This run uses the IHP SG13G2 PDK with a modified .lib file. The gates' delay, capacitance and power values were changed, so the results differ from those of the original IHP SG13G2. The other PDK files (.lef, .gds, wire RC) are unchanged.

--- src/rtl/fifo_uart_tx.sv ---
// UART transmitter that pops words from an upstream FIFO and serialises them LSB first.
// Frame: start bit, PAYLOAD_BITS data bits, STOP_BITS stop bits; each bit is CLK_FREQ/BIT_RATE cycles.
module fifo_uart_tx #(
  parameter int CLK_FREQ     = 50000000,
  parameter int BIT_RATE     = 115200,
  parameter int PAYLOAD_BITS = 8,
  parameter int STOP_BITS    = 1
) (
  input  logic                    clk,
  input  logic                    reset,
  input  logic                    enable,
  input  logic                    fifo_empty,
  input  logic [PAYLOAD_BITS-1:0] fifo_read_data,
  output logic                    fifo_read,
  output logic                    tx,
  output logic                    busy
);

  localparam int CYCLES_PER_BIT = CLK_FREQ / BIT_RATE;
  localparam int BAUD_W = (CYCLES_PER_BIT > 2) ? $clog2(CYCLES_PER_BIT) : 1;
  localparam int BIT_W  = (PAYLOAD_BITS > 2) ? $clog2(PAYLOAD_BITS) : 1;

  localparam logic [BAUD_W-1:0] BAUD_LAST = BAUD_W'(CYCLES_PER_BIT - 1);
  localparam logic [BIT_W-1:0]  BIT_LAST  = BIT_W'(PAYLOAD_BITS - 1);
  localparam logic [BIT_W-1:0]  STOP_LAST = BIT_W'(STOP_BITS - 1);

  localparam logic [1:0] IDLE  = 2'd0;
  localparam logic [1:0] START = 2'd1;
  localparam logic [1:0] DATA  = 2'd2;
  localparam logic [1:0] STOP  = 2'd3;

  logic [1:0]              state_q, state_d;
  logic [BAUD_W-1:0]       baud_q, baud_d;
  logic [BIT_W-1:0]        bit_q, bit_d;
  logic [PAYLOAD_BITS-1:0] shift_q, shift_d;
  logic                    tx_q, tx_d;
  logic                    busy_q, busy_d;
  logic                    fifo_read_q, fifo_read_d;
  logic                    baud_end;

  assign baud_end = (baud_q == BAUD_LAST);

  always_comb begin
    state_d     = state_q;
    baud_d      = baud_q;
    bit_d       = bit_q;
    shift_d     = shift_q;
    tx_d        = tx_q;
    busy_d      = busy_q;
    fifo_read_d = 1'b0;

    case (state_q)
      IDLE: begin
        tx_d   = 1'b1;
        busy_d = 1'b0;
        baud_d = '0;
        bit_d  = '0;
        // The pop is issued together with the capture, so the word is consumed exactly once.
        if (enable && !fifo_empty) begin
          shift_d     = fifo_read_data;
          fifo_read_d = 1'b1;
          tx_d        = 1'b0;
          busy_d      = 1'b1;
          state_d     = START;
        end
      end
      START: begin
        if (baud_end) begin
          baud_d  = '0;
          tx_d    = shift_q[0];
          state_d = DATA;
        end else begin
          baud_d = baud_q + 1'b1;
        end
      end
      DATA: begin
        if (baud_end) begin
          baud_d = '0;
          if (bit_q == BIT_LAST) begin
            bit_d   = '0;
            tx_d    = 1'b1;
            state_d = STOP;
          end else begin
            bit_d   = bit_q + 1'b1;
            shift_d = shift_q >> 1;
            tx_d    = shift_d[0];
          end
        end else begin
          baud_d = baud_q + 1'b1;
        end
      end
      STOP: begin
        // The bit counter is reused to count stop bits.
        if (baud_end) begin
          baud_d = '0;
          if (bit_q == STOP_LAST) begin
            bit_d   = '0;
            busy_d  = 1'b0;
            state_d = IDLE;
          end else begin
            bit_d = bit_q + 1'b1;
          end
        end else begin
          baud_d = baud_q + 1'b1;
        end
      end
      default: begin
        state_d = IDLE;
        tx_d    = 1'b1;
        busy_d  = 1'b0;
      end
    endcase
  end

  always_ff @(posedge clk) begin
    if (reset) begin
      state_q     <= IDLE;
      baud_q      <= '0;
      bit_q       <= '0;
      shift_q     <= '0;
      tx_q        <= 1'b1;
      busy_q      <= 1'b0;
      fifo_read_q <= 1'b0;
    end else begin
      state_q     <= state_d;
      baud_q      <= baud_d;
      bit_q       <= bit_d;
      shift_q     <= shift_d;
      tx_q        <= tx_d;
      busy_q      <= busy_d;
      fifo_read_q <= fifo_read_d;
    end
  end

  assign fifo_read = fifo_read_q;
  assign tx        = tx_q;
  assign busy      = busy_q;

endmodule
--- config.mk ---
export PLATFORM = ihp-sg13g2
export DESIGN_NAME = fifo_uart_tx
export DESIGN_NICKNAME = d
export VERILOG_FILES = /design/src/rtl/fifo_uart_tx.sv
export SDC_FILE = /design/constraint.sdc
export NUM_CORES = 1
export LEC_CHECK = 0
export BUFFER_PORTS_ARGS = -buffer_cell sg13g2_buf_4
export CORE_MARGIN = 18
export CORE_UTILIZATION = 50
export CTS_BUF_LIST = sg13g2_buf_16
export DETAILED_ROUTE_END_ITERATION = 8
export HOLD_SLACK_MARGIN = 0.02
export LIB_FILES = /design/modified/sg13g2_stdcell_typ_1p20V_25C.lib
export PLACE_DENSITY = 0.72
export SLEW_MARGIN = 10
export SYNTH_ARGS = -nofsm -noshare
export SYNTH_HDL_FRONTEND = slang
export SYNTH_SLANG_ARGS = --single-unit
--- constraint.sdc ---
create_clock -name clk -period 3.2 [get_ports clk]
set_clock_uncertainty 0.05 [all_clocks]
set_input_delay 0.16 -clock clk [delete_from_list [all_inputs] [get_ports clk]]
set_output_delay 0.16 -clock clk [all_outputs]
set_load 0.005 [all_outputs]
--- ihp-sg13g2_excerpts/config.mk ---
# Excerpt of ihp-sg13g2/config.mk
# The design's config.mk overrides what is set with ?=.
export DONT_USE_CELLS += \
sg13g2_lgcp_1 \
sg13g2_sighold \
sg13g2_slgcp_1 \
sg13g2_dfrbp_2
export IO_PLACER_V ?= Metal2
export IO_PLACER_H ?= Metal3
export CORE_MARGIN ?= 17.5
export PLACE_DENSITY ?= 0.65
export MIN_ROUTING_LAYER    ?= Metal2
export MAX_ROUTING_LAYER    ?= Metal5
--- ihp-sg13g2_excerpts/tech.lef ---
# Excerpt of ihp-sg13g2/lef/sg13g2_tech.lef
LAYER Metal1
  TYPE ROUTING ;
  DIRECTION HORIZONTAL ;
  PITCH 0.42 ;
  WIDTH 0.16 ;
END Metal1
LAYER Metal2
  TYPE ROUTING ;
  DIRECTION VERTICAL ;
  PITCH 0.48 ;
  WIDTH 0.20 ;
END Metal2
LAYER Metal3
  TYPE ROUTING ;
  DIRECTION HORIZONTAL ;
  PITCH 0.42 ;
  WIDTH 0.20 ;
END Metal3
LAYER Metal4
  TYPE ROUTING ;
  DIRECTION VERTICAL ;
  PITCH 0.48 ;
  WIDTH 0.20 ;
END Metal4
LAYER Metal5
  TYPE ROUTING ;
  DIRECTION HORIZONTAL ;
  PITCH 0.42 ;
  WIDTH 0.20 ;
END Metal5
# Excerpt of ihp-sg13g2/lef/sg13g2_stdcell.lef
SITE CoreSite
  CLASS CORE ;
  SIZE 0.48 BY 3.78 ;
END CoreSite
--- ihp-sg13g2_excerpts/setRC.tcl ---
# Excerpt of ihp-sg13g2/setRC.tcl
# Resistance in kohm and capacitance in pF, per um of wire. Final timing uses extracted values instead.
set_layer_rc -layer Metal2 -resistance 2.53519E-03 -capacitance 1.69121E-04
set_layer_rc -layer Metal3 -resistance 1.54329E-03 -capacitance 1.82832E-04
set_layer_rc -layer Metal4 -resistance 6.31424E-04 -capacitance 1.66454E-04
set_layer_rc -layer Metal5 -resistance 6.84051E-04 -capacitance 8.57431E-05
set_wire_rc -signal -resistance 2.07259E-03 -capacitance 1.73072E-04
set_wire_rc -clock -resistance 2.48603E-03 -capacitance 1.44812E-04
--- ihp-sg13g2_excerpts/modified/cells.lib ---
/* modified .lib (not the original values) */
/* An excerpt, not the whole library; the values are the modified ones that the flow read. Cells:
   for some kinds of gate, the type with the most total area after synthesis (run 1). Some cells of
   the worst setup path after layout (run 1) are included. Some of that path's arcs have their delay
   table, with only the index points near the path's slews and loads. Of an arc's conditions, only
   those that set its delay on the path are kept. The other tables are samples, cut to their first
   index points. Other cells, attributes and tables are omitted. */
/* /design/modified/sg13g2_stdcell_typ_1p20V_25C.lib (modified) */
library (sg13g2_stdcell_typ_1p20V_25C) {
  delay_model : table_lookup;
  capacitive_load_unit (1,pf);
  leakage_power_unit : "1pW";
  time_unit : "1ns";
  voltage_unit : "1V";
  nom_voltage : 1.2;
  power_lut_template (POWER_7x7ds1) {
    variable_1 : input_transition_time;
    variable_2 : total_output_net_capacitance;
  }
  lu_table_template (TIMING_DELAY_7x7ds1) {
    variable_1 : input_net_transition;
    variable_2 : total_output_net_capacitance;
  }
  power_lut_template (passive_POWER_7x1ds1) {
    variable_1 : input_transition_time;
  }
  cell (sg13g2_a21o_1) {
    area : 12.7008;
    cell_leakage_power : 215.283;
    pin (X) {
      direction : "output";
      function : "((A1*A2)+B1)";
      timing () {
        related_pin : "A1";
        timing_sense : positive_unate;
        timing_type : combinational;
        cell_rise (TIMING_DELAY_7x7ds1) {
          index_1 ("0.0186, 0.0966, 0.174");
          index_2 ("0.001, 0.0234");
          values ( \
            "0.0856148, 0.160548", \
            "0.123642, 0.198707", \
            "0.150591, 0.226846" \
          );
        }
      }
    }
    pin (A1) {
      direction : "input";
      capacitance : 0.00320674;
    }
    pin (A2) {
      direction : "input";
      capacitance : 0.00331266;
    }
    pin (B1) {
      direction : "input";
      capacitance : 0.00310532;
    }
  }
  cell (sg13g2_and4_1) {
    area : 14.5152;
    cell_leakage_power : 171.657;
    pin (X) {
      direction : "output";
      function : "(A*B*C*D)";
      timing () {
        related_pin : "A";
        timing_sense : positive_unate;
        timing_type : combinational;
        cell_rise (TIMING_DELAY_7x7ds1) {
          index_1 ("0.0186, 0.0966, 0.174");
          index_2 ("0.001, 0.0234");
          values ( \
            "0.0796481, 0.137655", \
            "0.100702, 0.159189", \
            "0.117897, 0.177026" \
          );
        }
      }
    }
    pin (A) {
      direction : "input";
      capacitance : 0.00277263;
    }
    pin (B) {
      direction : "input";
      capacitance : 0.00292007;
    }
    pin (C) {
      direction : "input";
      capacitance : 0.00291469;
    }
    pin (D) {
      direction : "input";
      capacitance : 0.00292401;
    }
  }
  cell (sg13g2_buf_1) {
    area : 7.2576;
    pin (X) {
      direction : "output";
      function : "A";
      timing () {
        related_pin : "A";
        timing_sense : positive_unate;
        timing_type : combinational;
        cell_rise (TIMING_DELAY_7x7ds1) {
          index_1 ("0.0186, 0.0966, 0.174, 0.3294");
          index_2 ("0.001, 0.0234, 0.039, 0.0648, 0.108");
          values ( \
            "0.0616291, 0.142991, 0.197025, 0.286216, 0.435202", \
            "0.102888, 0.185043, 0.239165, 0.328216, 0.47743", \
            "0.128697, 0.211766, 0.265785, 0.354986, 0.504", \
            "0.164806, 0.251353, 0.305271, 0.394068, 0.542908" \
          );
        }
      }
    }
    pin (A) {
      direction : "input";
      capacitance : 0.0026029;
    }
  }
  cell (sg13g2_buf_8) {
    area : 23.5872;
    cell_leakage_power : 678.836;
    pin (X) {
      direction : "output";
      function : "A";
    }
    pin (A) {
      direction : "input";
      capacitance : 0.00985065;
    }
  }
  cell (sg13g2_dfrbpq_1) {
    area : 48.9888;
    cell_leakage_power : 607.514;
    pin (Q) {
      direction : "output";
      function : "IQ";
      timing () {
        related_pin : "CLK";
        timing_sense : non_unate;
        timing_type : rising_edge;
        cell_rise (TIMING_DELAY_7x7ds1) {
          index_1 ("0.0186, 0.0966");
          index_2 ("0.001, 0.0234, 0.039");
          values ( \
            "0.186011, 0.263652, 0.315198", \
            "0.230721, 0.309045, 0.360729" \
          );
        }
      }
    }
    pin (CLK) {
      direction : "input";
      capacitance : 0.00288047;
      internal_power () {
        rise_power (passive_POWER_7x1ds1) {
          index_1 ("0.0186, 0.0966, 0.174");
          values ( \
            "0.00773276, 0.00746235, 0.00748083" \
          );
        }
      }
    }
    pin (D) {
      direction : "input";
      capacitance : 0.0014764;
    }
    pin (RESET_B) {
      direction : "input";
      capacitance : 0.00529013;
    }
    ff (IQ,IQN) {
      clear : "RESET_B'";
      clocked_on : "CLK";
      next_state : "D";
    }
  }
  cell (sg13g2_inv_1) {
    area : 5.4432;
    cell_leakage_power : 45.3623;
    pin (Y) {
      direction : "output";
      function : "!(A)";
      timing () {
        related_pin : "A";
        timing_sense : negative_unate;
        timing_type : combinational;
        cell_rise (TIMING_DELAY_7x7ds1) {
          index_1 ("0.0186, 0.0966");
          index_2 ("0.001, 0.0234");
          values ( \
            "0.0133671, 0.055183", \
            "0.0258917, 0.0827964" \
          );
        }
      }
    }
    pin (A) {
      direction : "input";
      capacitance : 0.00344094;
    }
  }
  cell (sg13g2_mux2_1) {
    area : 18.144;
    cell_leakage_power : 157.657;
    pin (X) {
      direction : "output";
      function : "(!S*A0)+(S*A1)";
      timing () {
        related_pin : "S";
        timing_sense : negative_unate;
        timing_type : combinational;
        when : "(A0 * !A1)";
        cell_fall (TIMING_DELAY_7x7ds1) {
          index_1 ("0.0966, 0.174, 0.3294, 0.6408");
          index_2 ("0.001, 0.0234, 0.039");
          values ( \
            "0.158233, 0.218957, 0.252306", \
            "0.177805, 0.238421, 0.271907", \
            "0.205879, 0.266582, 0.299976", \
            "0.246944, 0.307668, 0.34115" \
          );
        }
      }
      internal_power () {
        related_pin : "S";
        rise_power (POWER_7x7ds1) {
          index_1 ("0.0186, 0.0966, 0.174");
          index_2 ("0.001, 0.0234, 0.039");
          values ( \
            "0.0061722, 0.00643101, 0.00644971", \
            "0.00611009, 0.00635578, 0.00639549", \
            "0.00608888, 0.00628642, 0.0063283" \
          );
        }
      }
    }
    pin (A0) {
      direction : "input";
      capacitance : 0.00239127;
    }
    pin (A1) {
      direction : "input";
      capacitance : 0.00248076;
    }
    pin (S) {
      direction : "input";
      capacitance : 0.00434327;
    }
  }
  cell (sg13g2_nand4_1) {
    area : 10.8864;
    cell_leakage_power : 83.3303;
    pin (Y) {
      direction : "output";
      function : "!(A*B*C*D)";
      timing () {
        related_pin : "C";
        timing_sense : negative_unate;
        timing_type : combinational;
        cell_fall (TIMING_DELAY_7x7ds1) {
          index_1 ("0.0186, 0.0966");
          index_2 ("0.001, 0.0234, 0.039");
          values ( \
            "0.0752302, 0.244258, 0.36064", \
            "0.099598, 0.272747, 0.389525" \
          );
        }
      }
      internal_power () {
        related_pin : "D";
        rise_power (POWER_7x7ds1) {
          index_1 ("0.0186, 0.0966");
          index_2 ("0.001, 0.0234");
          values ( \
            "0.00168776, 0.00166065", \
            "0.00154155, 0.00160049" \
          );
        }
      }
    }
    pin (A) {
      direction : "input";
      capacitance : 0.00275619;
    }
    pin (B) {
      direction : "input";
      capacitance : 0.00288993;
    }
    pin (C) {
      direction : "input";
      capacitance : 0.00290791;
    }
    pin (D) {
      direction : "input";
      capacitance : 0.00287937;
    }
  }
  cell (sg13g2_nor2_1) {
    area : 7.2576;
    cell_leakage_power : 77.9481;
    pin (Y) {
      direction : "output";
      function : "!(A+B)";
      timing () {
        related_pin : "A";
        timing_sense : negative_unate;
        timing_type : combinational;
        cell_rise (TIMING_DELAY_7x7ds1) {
          index_1 ("0.0186, 0.0966, 0.174");
          index_2 ("0.001, 0.0234, 0.039");
          values ( \
            "0.049918, 0.205771, 0.312608", \
            "0.0780766, 0.242808, 0.350004", \
            "0.0933769, 0.275123, 0.383687" \
          );
        }
      }
    }
    pin (A) {
      direction : "input";
      capacitance : 0.00273661;
    }
    pin (B) {
      direction : "input";
      capacitance : 0.00262715;
    }
  }
  cell (sg13g2_o21ai_1) {
    area : 9.072;
    cell_leakage_power : 79.7832;
    pin (Y) {
      direction : "output";
      function : "!((A1+A2)*B1)";
      timing () {
        related_pin : "A1";
        timing_sense : negative_unate;
        timing_type : combinational;
        cell_rise (TIMING_DELAY_7x7ds1) {
          index_1 ("0.0186, 0.0966");
          index_2 ("0.001, 0.0234, 0.039");
          values ( \
            "0.0648363, 0.216918, 0.321054", \
            "0.0924879, 0.248351, 0.352762" \
          );
        }
      }
    }
    pin (A1) {
      direction : "input";
      capacitance : 0.00367499;
    }
    pin (A2) {
      direction : "input";
      capacitance : 0.00364125;
    }
    pin (B1) {
      direction : "input";
      capacitance : 0.0034985;
    }
  }
  cell (sg13g2_or4_1) {
    area : 14.5152;
    cell_leakage_power : 147.69;
    pin (X) {
      direction : "output";
      function : "(A+B+C+D)";
      timing () {
        related_pin : "A";
        timing_sense : positive_unate;
        timing_type : combinational;
        cell_rise (TIMING_DELAY_7x7ds1) {
          index_1 ("0.0186, 0.0966, 0.174");
          index_2 ("0.001, 0.0234, 0.039");
          values ( \
            "0.043232, 0.0878022, 0.116081", \
            "0.0708032, 0.115276, 0.143564", \
            "0.0898554, 0.135118, 0.163303" \
          );
        }
      }
    }
    pin (A) {
      direction : "input";
      capacitance : 0.00326069;
    }
    pin (B) {
      direction : "input";
      capacitance : 0.00314641;
    }
    pin (C) {
      direction : "input";
      capacitance : 0.00310513;
    }
    pin (D) {
      direction : "input";
      capacitance : 0.00300169;
    }
  }
  cell (sg13g2_tiehi) {
    area : 7.2576;
    cell_leakage_power : 42.3883;
    pin (L_HI) {
      direction : "output";
      function : "1";
    }
  }
  cell (sg13g2_xnor2_1) {
    area : 14.5152;
    cell_leakage_power : 124.651;
    pin (Y) {
      direction : "output";
      function : "!(A^B)";
      timing () {
        related_pin : "A";
        timing_sense : non_unate;
        timing_type : combinational;
        cell_rise (TIMING_DELAY_7x7ds1) {
          index_1 ("0.0186, 0.0966, 0.174");
          index_2 ("0.001, 0.0234");
          values ( \
            "0.0516763, 0.177094", \
            "0.0778409, 0.207654", \
            "0.0940948, 0.234049" \
          );
        }
      }
    }
    pin (A) {
      direction : "input";
      capacitance : 0.00511583;
    }
    pin (B) {
      direction : "input";
      capacitance : 0.00463036;
    }
  }
}
The following results are with the modified .lib, not the original.
# --- Yosys cells after proc, flatten, opt, wreduce, memory -nomap -nowiden ---
# Index checks and enable logic that the tools add are counted.
word_totals:
  elab_cells: 64
  reg_bits: 25
  inputBits: 12
  output_inout_bits: 3
op_classes:
  mux: 27
  reduce_logical: 15
  bitwise_logic: 1
  eq_ne: 12
  add_sub_neg: 2
ops:
  columns: ["operator", "n"]
  rows:
  - ["2-to-1 mux 8 bit", 3]
  - ["one-hot mux 9 bit (2 select lines)", 1]
  - ["one-hot mux 8 bit (2 select lines)", 1]
  - ["!= test 2 bit (second input constant)", 7]
  - ["2-to-1 mux 2 bit", 6]
  - ["2-to-1 mux 3 bit", 4]
  - ["adder 9 x 1 -> 9 bit (second input constant)", 1]
  - ["equality test 9 bit (second input constant)", 1]
  - ["2-to-1 mux 9 bit", 1]
  - ["one-hot mux 3 bit (3 select lines)", 1]
  - ["AND reduction 3 bit", 3]
  - ["one-hot mux 2 bit (4 select lines)", 1]
  - ["2-to-1 mux 1 bit", 7]
  - ["AND reduction 6 bit", 1]
  - ["nonzero test 3 bit", 2]
  - ["equality test 2 bit (second input constant)", 2]
  - ["AND reduction 4 bit", 1]
  - ["nonzero test 2 bit", 2]
  - ["adder 3 x 1 -> 3 bit (second input constant)", 1]
  - ["equality test 3 bit (second input constant)", 1]
  - ["logical NOT 3 bit", 1]
  - ["one-hot mux 1 bit (3 select lines)", 1]
  - ["OR reduction 3 bit", 1]
  - ["equality test 2 x 1 -> 1 bit (second input constant)", 1]
  - ["6 further kinds", 6]

# --- Depth between registers and ports, before layout ---
# Gate-level depths: netlist (run 1).
depth:
  word_depth: 4
  mapped_depth: 6

# --- Least setup slack after synthesis (run 1) ---
# No wires, ideal clock.
synth_timing:
  path_type: "reg-to-reg"
  start: "reg baud_q[1]"
  end: "reg state_q[0]"
  period_less_slack_ps: 1158
  setup_ps: 167
  stages_incl_launch_ff: 7
  path_slack_ps: 2042
  arrival_ps: 941
  path_cell_list: "dfrbpq_1 > nor3_2 > and4_1 > buf_8 > buf_16 > nand3_1 > a221oi_1"
synth_via:
  elab_chain_cells: 3
  elab_cells_between_ends: 5
  cone_classes: "4 x eq/ne; 1 x reduce/logical"
synth_rtl:
  columns: ["item", "line", "text"]
  rows:
  - ["start, declared", "33", "logic [BAUD_W-1:0] baud_q, baud_d;"]
  - ["start signal, assigned", "126", "baud_q <= baud_d;"]
  - ["equality test 9 bit (*)", "41", "assign baud_end = (baud_q == BAUD_LAST);"]
  - ["!= test 2 bit (no source line)", null, null]
  - ["AND reduction 6 bit (no source line) (*)", null, null]
  - ["end signal, assigned", "125", "state_q <= state_d;"]
  - ["end, declared", "32", "logic [1:0] state_q, state_d;"]
# Every way passes the cells marked *; elsewhere a longest branch is shown, timed or not.
# A chain may end at the register's enable or synchronous reset.

# --- Worst setup path after layout (run 1) ---
layout_timing:
  start: "reg state_q[1]"
  end: "reg shift_q[0]"
layout_via:
  elab_chain_cells: 3
  elab_cells_between_ends: 8
  cone_classes: "4 x eq/ne; 1 x mux; 3 x reduce/logical"
layout_rtl:
  columns: ["item", "line", "text"]
  rows:
  - ["equality test 2 bit / logical NOT 2 bit (equally long branches)", "52", "case (state_q)"]
  - ["!= test 2 bit (no source line) / nonzero test 2 bit (equally long branches)", null, null]
  - ["AND reduction 4 bit (no source line)", null, null]
  - ["end signal, assigned", "128", "shift_q <= shift_d;"]
  - ["end, declared", "35", "logic [PAYLOAD_BITS-1:0] shift_q, shift_d;"]
# Parallel ways exist; a longest one is shown, timed or not.

# --- Cells and area after synthesis (run 1), for the excerpt's cell types ---
synth_cell_usage:
  columns: ["lib_cell", "n", "area_um2"]
  rows:
  - ["dfrbpq_1", 25, 1224.7]
  - ["nand4_1", 15, 163.3]
  - ["mux2_1", 7, 127.0]
  - ["a21o_1", 9, 114.3]
  - ["nor2_1", 15, 108.9]
  - ["o21ai_1", 9, 81.6]
  - ["xnor2_1", 4, 58.1]
  - ["buf_8", 2, 47.2]
  - ["and4_1", 3, 43.5]
  - ["or4_1", 3, 43.5]
  - ["buf_1", 4, 29.0]
  - ["inv_1", 3, 16.3]
  - ["tiehi", 1, 7.3]
  - ["other types (20)", 90, 959.8]
  - ["total", 190, 3024.6]

# --- Worst setup path after layout (run 1), arc by arc ---
# Loads are pin plus wire capacitance. Wire resistance can move a delay away from a plain table lookup.
layout_launch:
  path_type: "reg-to-reg"
  launch_clk_at_ns: 0.1740
layout_arcs:
  columns: ["lib_cell", "pins", "edges", "wire_delay_in_ns", "input_slew_ns", "fanout", "load_cap_pF", "arc_delay_ns", "out_arrival_ns"]
  rows:
  - ["dfrbpq_1", "CLK->Q", "rise->rise", 0.0000, 0.0281, 5, 0.0244, 0.2724, 0.4464]
  - ["buf_1", "A->X", "rise->rise", 0.0001, 0.1248, 8, 0.0319, 0.2243, 0.6708]
  - ["buf_1", "A->X", "rise->rise", 0.0003, 0.1688, 8, 0.0404, 0.2687, 0.9398]
  - ["buf_1", "A->X", "rise->rise", 0.0002, 0.2109, 8, 0.0454, 0.2968, 1.2368]
  - ["mux2_1", "S->X", "rise->fall", 0.0006, 0.2357, 2, 0.0071, 0.2054, 1.4428]
  - ["nand3_1", "C->Y", "fall->rise", 0.0000, 0.0425, 1, 0.0040, 0.0474, 1.4903]
  - ["nand4_1", "C->Y", "rise->fall", 0.0000, 0.0525, 1, 0.0062, 0.1258, 1.6162]
layout_capture:
  arrival_ns: 1.6162
  required_ns: 3.1578
  path_slack_ns: 1.5415

The following results are with the modified .lib, not the original.
==> results of run 1 <==
==> final cells by class <==
| type | instances | area [um^2] | share of cell area [%] |
|---|---|---|---|
| clock buffers | 5 | 227 | 6.37 |
| multi-input cells | 147 | 1580 | 44.4 |
| flip-flops and latches | 25 | 1220 | 34.4 |
| repair buffers | 29 | 312 | 8.77 |
| inverters | 3 | 16.3 | 0.459 |
| clock inverters | 3 | 16.3 | 0.459 |
| tie cells | 25 | 181 | 5.10 |
==> critical path, cell delays in order (launching register included) <==
cell	delay (ps)
dfrbpq_1	270
buf_1	220
buf_1	270
buf_1	300
mux2_1	210
nand3_1	50
nand4_1	130
==> worst paths after layout <==
| kind | start | endpoint | slack [ps] | depth (start not counted) |
|---|---|---|---|---|
| max | state_q[1] | shift_q[0] | 1540 | 6 |
| min | fifo_read_data[7] | shift_q[7] | 170 | 3 |
| max reg2reg | state_q[1] | shift_q[0] | 1540 | 6 |
| min reg2reg | shift_q[7] | shift_q[7] | 300 | 2 |
==> layer usage <==
metal	vias to the layer above	global-route usage, %	share of wire, %
Metal4	0	0.0377	4.2
Metal5	-	0	0
Metal3	46	8.11	39
Metal1	779	-	-
Metal2	662	17.3	56
==> cells by family after synthesis <==
kind of cell	share of synthesized area [%]
AOI/OAI and AO/OA	9.60
DFF	40.5
muxes	4.20
xor gates and xnor gates	3.84
other	0.240
and+or+nand+nor	34.6
buffers and inverters	7.02
==> cell usage after synthesis, drive strengths merged <==
cell type	count	area (um^2)
nor2	18	142
and2	4	36.3
or2	1	9.07
nand3	14	127
xor2	4	58.1
nor4	5	54.4
a221oi	4	58.1
nor3	7	70.8
xnor2	4	58.1
and3	1	12.7
or3	1	12.7
a21oi	4	36.3
nand3b	10	127
or4	3	43.5
o21ai	9	81.6
tiehi	1	7.26
and4	3	43.5
nand2b	4	36.3
mux2	7	127
nand4	15	163
dfrbpq	25	1220
nor2b	11	103
buf	14	196
nand2	9	65.3
a21o	9	114
inv	3	16.3
==> registers in the layout, summed over array words and instances (netlist names) <==
register / cells
baud_q: 9
tx: 1
shift_q: 8
state_q: 2
fifo_read: 1
busy: 1
bit_q: 3
==> power breakdown <==
group | switching (W) | total, W | internal, W
clock network | 0.000102 | 0.000252 | 0.000149
logic | 0.0000238 | 0.0000405 | 0.0000167
registers | 0.00000570 | 0.000310 | 0.000304
total | 0.000132 | 0.000602 | 0.000470
==> per-stage QoR <==
| step | power (W) | area (um^2) | util (%) | setup WS (ps) | cells |
|---|---|---|---|---|---|
| floorplan | 0.000336 | 3200 | - | 2040 | 214 |
| global placement | 0.000351 | 3310 | 56.7 | 1680 | 229 |
| detailed placement | 0.000352 | 3310 | 56.7 | 1580 | 229 |
| CTS | 0.000606 | 3560 | 60.9 | 1560 | 237 |
| global route | 0.000626 | 3560 | 60.9 | 1470 | 237 |
| finish | 0.000602 | 3560 | 60.9 | 1540 | 237 |
==> impl_metrics.csv, run 1 <==
group,metric,value,unit
timing,post-route-period-util,51.8,%
timing,finalHoldViolCount,0,
placed_design,port_buffers,14,
timing,fmax,603,MHz
clock_tree,cts-resized-gates,0,
clock_tree,cts_buffer_depth,2,
timing,drv_fanout,0,
critical_path,crit_path_end_kind,"flip-flop",
route,post_drt_wl_per_cell,22.0,um
clock_tree,clock_sinks,25,
grt,globalRouteTotalUtil,6.08,%
route,routed_wl,5200,um
clock_tree,cts_setup_buffers,0,
run_status,status,"complete, no violations",
route,drt_iter0_markers,115,
floorplan,fp.coreArea,0.00584,mm^2
timing,slew-limit-headroom,88.5,%
final_layout,antennaDiodeCount,0,
critical_path,crit_type,"flip-flop to flip-flop",
clock_tree,numCtsBuffers,5,
synthesis,synth-seq-cells,25,
placed_design,dp_hpwl,3960,um
timing,slew_violations,0,
power_and_ir_drop,powerDensity,169,mW/mm^2
grt,grt_pass1_vias,1444,
grt,antenna_found_initial,0,
floorplan,row_count,20,
clock_tree,cts_tree,"done",
timing,rsz0062_at_grt,"false",
floorplan,die_height,114,um
timing,final-setup-viol-count,0,
worst_hold_path,hp-class,"primary input to flip-flop",
clock_tree,cts-root-buf,"buf_16",
critical_path,critPathArrivalTime,1620,ps
final_layout,final_cell_mix,"25 x dfrbpq_1, 25 x tiehi, 15 x nor2_1, 15 x nand4_1, 15 x buf_1",
grt,grt_overflow,0,
synthesis,netlist-cell-type-count,33,
clock_tree,htree_levels,2,
timing,min_period,1660,ps
final_layout,drive_above_1_share,10.1,%
synthesis,netlist_instances,190,
route,vias,1487,
timing,holdWs,174,ps
synthesis,netlist_area,0.00302,mm^2
synthesis,ys_seq_area_share,40.5,%
floorplan,start_util,51.8,%
clock_tree,clock_latency,180,ps
grt,grt_max_degree,9,
route,via_per_inst,6.27,
synthesis,yosysWarningCount,1,
timing,worst_pin_slew,288,ps
clock_tree,ctsHoldBuffers,0,
floorplan,taps,0,
placed_design,place.gp.congestion,0.448,
floorplan,io_pins,15,
power_and_ir_drop,power.leakage,127,nW
route,postRouteAntennaNets,0,
route,route.metal4.wl,221,um
synthesis,syn_avg_cell_area,15.9,um^2
grt,grt_pass1_wl,8780,um
final_layout,syn_to_final_growth,17.6,%
critical_path,cp-start-kind,"flip-flop",
floorplan,die_width,114,um
route,wl_metal2,2930,um
timing,fin_setup_tns,0,ps
flow_run,max_cap_violations,0,
power_and_ir_drop,vdd_drop_max,1.59,mV
route,drc,0,
critical_path,cp_max_fo,8,
floorplan,die-area,0.0129,mm^2
route,wl_metal3,2060,um
final_layout,nFillCells,332,
critical_path,required,3160,ps
clock_tree,clkSlewWorstSetupHoldPaths,30,ps
route,drt-pass1-iter-count,4,
final_layout,fin_nets,248,
Power figures use the tool's default switching activity.
==> inputs of run 2 (changes only) <==
==> constraint.sdc (replaced) <==
create_clock -name clk -period 1.7 [get_ports clk]
set_clock_uncertainty 0.05 [all_clocks]
set_input_delay 0.085 -clock clk [delete_from_list [all_inputs] [get_ports clk]]
set_output_delay 0.085 -clock clk [all_outputs]
set_load 0.005 [all_outputs]
The following results are with the modified .lib, not the original.
==> impl_metrics.csv, run 2 (same netlist as run 1, synthesis figures left out) <==
group,metric,value,unit
run_status,status,"complete, no violations",
floorplan,die_width,114,um
final_layout,regMostFlops,"baud_q",
critical_path,crit_path_end_kind,"flip-flop",
floorplan,die-area,0.0129,mm^2
timing,finalHoldViolCount,0,
critical_path,critPathArrivalTime,1380,ps
critical_path,rrSetupSlack,250,ps
route,drt_iter0_markers,77,
floorplan,die_height,114,um
floorplan,row_count,20,
grt,grt_pass1_vias,1522,
critical_path,required,1630,ps
clock_tree,cts_setup_buffers,0,
grt,antenna_found_initial,0,
critical_path,worstReg2RegEnd,"shift_q[6]",
power_and_ir_drop,finalPower,0.00114,W
timing,min_period,1450,ps
timing,final-setup-viol-count,0,
timing,worst_slack,252,ps
grt,grt_pass1_wl,9070,um
timing,slew_violations,0,
final_layout,antennaDiodeCount,0,
critical_path,cpPeakStageDelay,290,ps
critical_path,crit_type,"flip-flop to flip-flop",
clock_tree,clkSlewWorstSetupHoldPaths,30,ps
route,routed_wl,5180,um
clock_tree,clock_latency,180,ps
timing,slew-limit-headroom,89.6,%
power_and_ir_drop,powerDensity,317,mW/mm^2
worst_hold_path,holdPathStages,3,
placed_design,port_buffers,14,
critical_path,r2r_start,"baud_q[1]",
floorplan,io_pins,15,
clock_tree,cts_tree,"done",
final_layout,final_cell_count_no_fill,241,
route,post_drt_wl_per_cell,21.5,um
route,drt-pass1-iter-count,4,
final_layout,fin_nets,252,
final_layout,drive_above_1_share,9.96,%
clock_tree,cts-resized-gates,0,
clock_tree,ctsHoldBuffers,0,
placed_design,place.gp.congestion,0.448,
flow_run,max_cap_violations,0,
timing,worst_pin_slew,262,ps
power_and_ir_drop,power.leakage,130,nW
clock_tree,clock_sinks,25,
critical_path,cp-start-kind,"flip-flop",
timing,rsz0062_at_grt,"false",
placed_design,dpl.cell_count,233,
worst_hold_path,hold-path-endpoint,"shift_q[7]",
timing,fin_setup_tns,0,ps
floorplan,start_util,51.8,%
critical_path,slowest_stage,"dfrbpq_1",
final_layout,syn_to_final_growth,18.6,%
critical_path,path_cells,"nor3_2 > and4_1 > buf_1 > a221oi_1 > nor4_1",
worst_hold_path,hp-start,"fifo_read_data[7]",
grt,grt_max_degree,9,
critical_path,r2r_cells,5,
route,postRouteAntennaNets,0,
floorplan,taps,0,
final_layout,largest_reg_flops,9,
critical_path,cp_max_fo,8,
clock_tree,cts-root-buf,"buf_16",
critical_path,cp.depth,5,
final_layout,utilization,61.4,%
timing,fmax,690,MHz
route,drc,0,
final_layout,largest_registers,"baud_q: 9 flops, shift_q: 8 flops, bit_q: 3 flops",
critical_path,critPathBufInv,1,
grt,grt_overflow,0,
clock_tree,numCtsBuffers,5,
route,via_per_inst,6.13,
route,vias,1478,
timing,post-route-period-util,85.2,%
clock_tree,htree_levels,2,
floorplan,fp.coreArea,0.00584,mm^2
placed_design,dp_hpwl,4020,um
clock_tree,cts_buffer_depth,2,
timing,drv_fanout,0,
placed_design,dp_slack,274,ps
power_and_ir_drop,vdd_drop_max,2.54,mV
worst_hold_path,hp-class,"primary input to flip-flop",
critical_path,critPathTopFamily,"simple AND/OR/NAND/NOR gates",
grt,globalRouteTotalUtil,6.18,%
final_layout,final_cell_mix,"25 x dfrbpq_1, 25 x tiehi, 19 x buf_1",
[run 2: cell count changes in the layout (fill, tap and decap cells not counted), sizes merged]
cell  delta
buf      +4
[run 2: worst max-delay path by stage]
stage | to | startpoint | slack, ps
3_5_place_dp | shift_q[6] | baud_q[5] | 270
2_1_floorplan | state_q[0] | baud_q[1] | 540
6_report | shift_q[6] | baud_q[1] | 250
5_1_grt | shift_q[6] | baud_q[5] | 140
3_3_place_gp | shift_q[6] | baud_q[1] | 390
4_1_cts | shift_q[6] | baud_q[5] | 260
[run 2: worst reg2reg max path, stage delays in order (launching register included)]
cell and delay (ps):
dfrbpq_1 290, nor3_2 160, and4_1 180, buf_1 230, a221oi_1 130, nor4_1 230
[run 2: cell type report]
| class | instances | area [um^2] |
|---|---|---|
| Fill cell | 314 | 2260 |
| Multi-Input combinational cell | 147 | 1580 |
| Sequential cell | 25 | 1220 |
| Timing Repair Buffer | 33 | 341 |
| Clock buffer | 5 | 227 |
| Tie cell | 25 | 181 |
| Clock inverter | 3 | 16.3 |
| Inverter | 3 | 16.3 |
[run 2: metrics by stage]
stage                     cell area (um^2)  hold WS, ps
after floorplan                       3200          183
after global placement                3340          282
after detailed placement              3340          292
after CTS                             3590          103
after global routing                  3590          110
final                                 3590          102
[run 2: report_power, final]
| group | total, W | switching [W] | internal (W) |
|---|---|---|---|
| logic | 0.0000783 | 0.0000461 | 0.0000322 |
| registers | 0.000582 | 0.00000997 | 0.000572 |
| clock network | 0.000477 | 0.000196 | 0.000281 |
| total | 0.00114 | 0.000252 | 0.000885 |
[run 2: metal layers]
layer   vias up  wire length [um]  track usage (%)
Metal1      784                 -                -
Metal2      650              2770             16.5
Metal4        0               241                0
Metal5        -                 0                0
Metal3       44              2170             9.11
==> inputs of run 3 (changes only) <==
--- a/config.mk
+++ b/config.mk
@@ -6,13 +6,16 @@
 export NUM_CORES = 1
 export LEC_CHECK = 0
 export BUFFER_PORTS_ARGS = -buffer_cell sg13g2_buf_4
+export CORE_ASPECT_RATIO = 2
 export CORE_MARGIN = 18
-export CORE_UTILIZATION = 50
+export CORE_UTILIZATION = 35
 export CTS_BUF_LIST = sg13g2_buf_16
 export DETAILED_ROUTE_END_ITERATION = 8
+export GPL_ROUTABILITY_DRIVEN = 0
+export GPL_TIMING_DRIVEN = 0
 export HOLD_SLACK_MARGIN = 0.02
 export LIB_FILES = /design/modified/sg13g2_stdcell_typ_1p20V_25C.lib
-export PLACE_DENSITY = 0.72
+export PLACE_DENSITY = 0.54
 export SLEW_MARGIN = 10
 export SYNTH_ARGS = -nofsm -noshare
 export SYNTH_HDL_FRONTEND = slang
The following results are with the modified .lib, not the original.
==> impl_metrics.csv, run 3 (same netlist as run 1, synthesis figures left out) <==
group,metric,value,unit
final_layout,fin_nets,259,
timing,final-setup-viol-count,0,
critical_path,cp-start-kind,"flip-flop",
final_layout,nFillCells,526,
clock_tree,cts_setup_buffers,0,
worst_hold_path,hp-class,"primary input to flip-flop",
route,drt_iter0_markers,137,
critical_path,startpoint,"baud_q[1]",
floorplan,taps,0,
grt,grt_max_degree,9,
clock_tree,ctsHoldBuffers,0,
floorplan,fp.coreArea,0.00839,mm^2
route,vias,1531,
floorplan,die_width,102,um
timing,slew-limit-headroom,88.9,%
final_layout,utilization,44.4,%
route,routed_wl,6190,um
critical_path,required,1670,ps
clock_tree,cts_buffer_depth,2,
critical_path,r2r_start,"baud_q[1]",
final_layout,largest_registers,"baud_q: 9 flops, shift_q: 8 flops, bit_q: 3 flops",
power_and_ir_drop,power.leakage,240,nW
clock_tree,clkSlewWorstSetupHoldPaths,30,ps
route,postRouteAntennaNets,0,
floorplan,row_count,34,
placed_design,port_buffers,13,
route,drc,0,
floorplan,start_util,36.1,%
power_and_ir_drop,vdd_drop_max,1.86,mV
route,via_per_inst,6.17,
placed_design,dp_hpwl,4840,um
final_layout,regMostFlops,"baud_q",
timing,worst_pin_slew,279,ps
final_layout,antennaDiodeCount,0,
floorplan,io_pins,15,
grt,globalRouteTotalUtil,5.28,%
timing,finalHoldViolCount,0,
final_layout,final_cell_mix,"25 x dfrbpq_1, 25 x tiehi, 17 x buf_1",
flow_run,max_cap_violations,0,
final_layout,largest_reg_flops,9,
timing,rsz0062_at_grt,"false",
grt,grt_pass1_wl,9790,um
run_status,status,"complete, no violations",
critical_path,critPathArrivalTime,1520,ps
clock_tree,clock_sinks,25,
timing,fin_setup_tns,0,ps
power_and_ir_drop,powerDensity,310,mW/mm^2
floorplan,die-area,0.0170,mm^2
clock_tree,htree_levels,2,
critical_path,cp_max_fo,8,
route,post_drt_wl_per_cell,25.0,um
timing,post-route-period-util,91.3,%
critical_path,crit_type,"flip-flop to flip-flop",
clock_tree,numCtsBuffers,5,
grt,antenna_found_initial,0,
timing,slew_violations,0,
critical_path,crit_path_end_kind,"flip-flop",
clock_tree,cts-resized-gates,0,
final_layout,drive_above_1_share,13.3,%
timing,drv_fanout,0,
timing,min_period,1550,ps
worst_hold_path,hp-start,"fifo_read_data[7]",
route,drt-pass1-iter-count,4,
timing,fmax,644,MHz
grt,grt_overflow,0,
clock_tree,clock_latency,180,ps
floorplan,die_height,167,um
clock_tree,cts-root-buf,"buf_16",
final_layout,syn_to_final_growth,23.2,%
grt,grt_pass1_vias,1466,
clock_tree,cts_tree,"done",
[run 3: changes by cell type in the layout (fill, tap and decap cells not counted), sizes merged]
| cell | change |
|---|---|
| buf | +7 |
[run 3: path summary, 6_finish.rpt]
path / to / slack (ps) / cells past startpoint
worst max-delay path: shift_q[1] / 150 / 7
worst min-delay path: shift_q[7] / 100 / 3
worst max register to register: shift_q[1] / 150 / 7
worst min register to register: busy / 300 / 2
[run 3: through the flow]
stage	total power (W)	cells	hold WS [ps]	setup WS [ps]	area [um^2]
floorplan	0.000633	214	183	542	3200
global placement	0.000665	227	286	431	3390
detailed placement	0.000668	240	293	131	3480
CTS	0.00117	248	97.5	123	3720
global route	0.00120	248	102	47.3	3720
finish	0.00116	248	99.7	148	3720
[run 3: area by class of cell]
type | count | area (um^2) | share of cell area, %
buffer | 14 | 196 | 5.26
clock buffer | 5 | 227 | 6.09
clock inverter | 3 | 16.3 | 0.438
inverter | 3 | 16.3 | 0.438
multi-input combinational | 147 | 1580 | 42.4
sequential | 25 | 1220 | 32.9
tie | 25 | 181 | 4.87
timing repair buffer | 26 | 283 | 7.60
[run 3: power by group]
group / switching [W] / total [W] / internal [W]
Sequential: 0.00000932 / 0.000581 / 0.000572
Clock: 0.000210 / 0.000491 / 0.000281
Combinational: 0.0000496 / 0.0000828 / 0.0000332
[run 3: routing by layer]
metal	global-route usage, %	up-vias	wire length (um)
Metal1	-	802	-
Metal2	16.5	684	3790
Metal3	6.05	45	2100
Metal4	0.114	0	301
Metal5	0	-	0
[run 3: worst max-delay path, stage by stage, from the launching register on]
cell	delay (ps)
dfrbpq_1	300
nor3_2	170
and4_1	150
buf_8	110
buf_16	90
buf_1	230
a21o_1	180
nand4_1	110
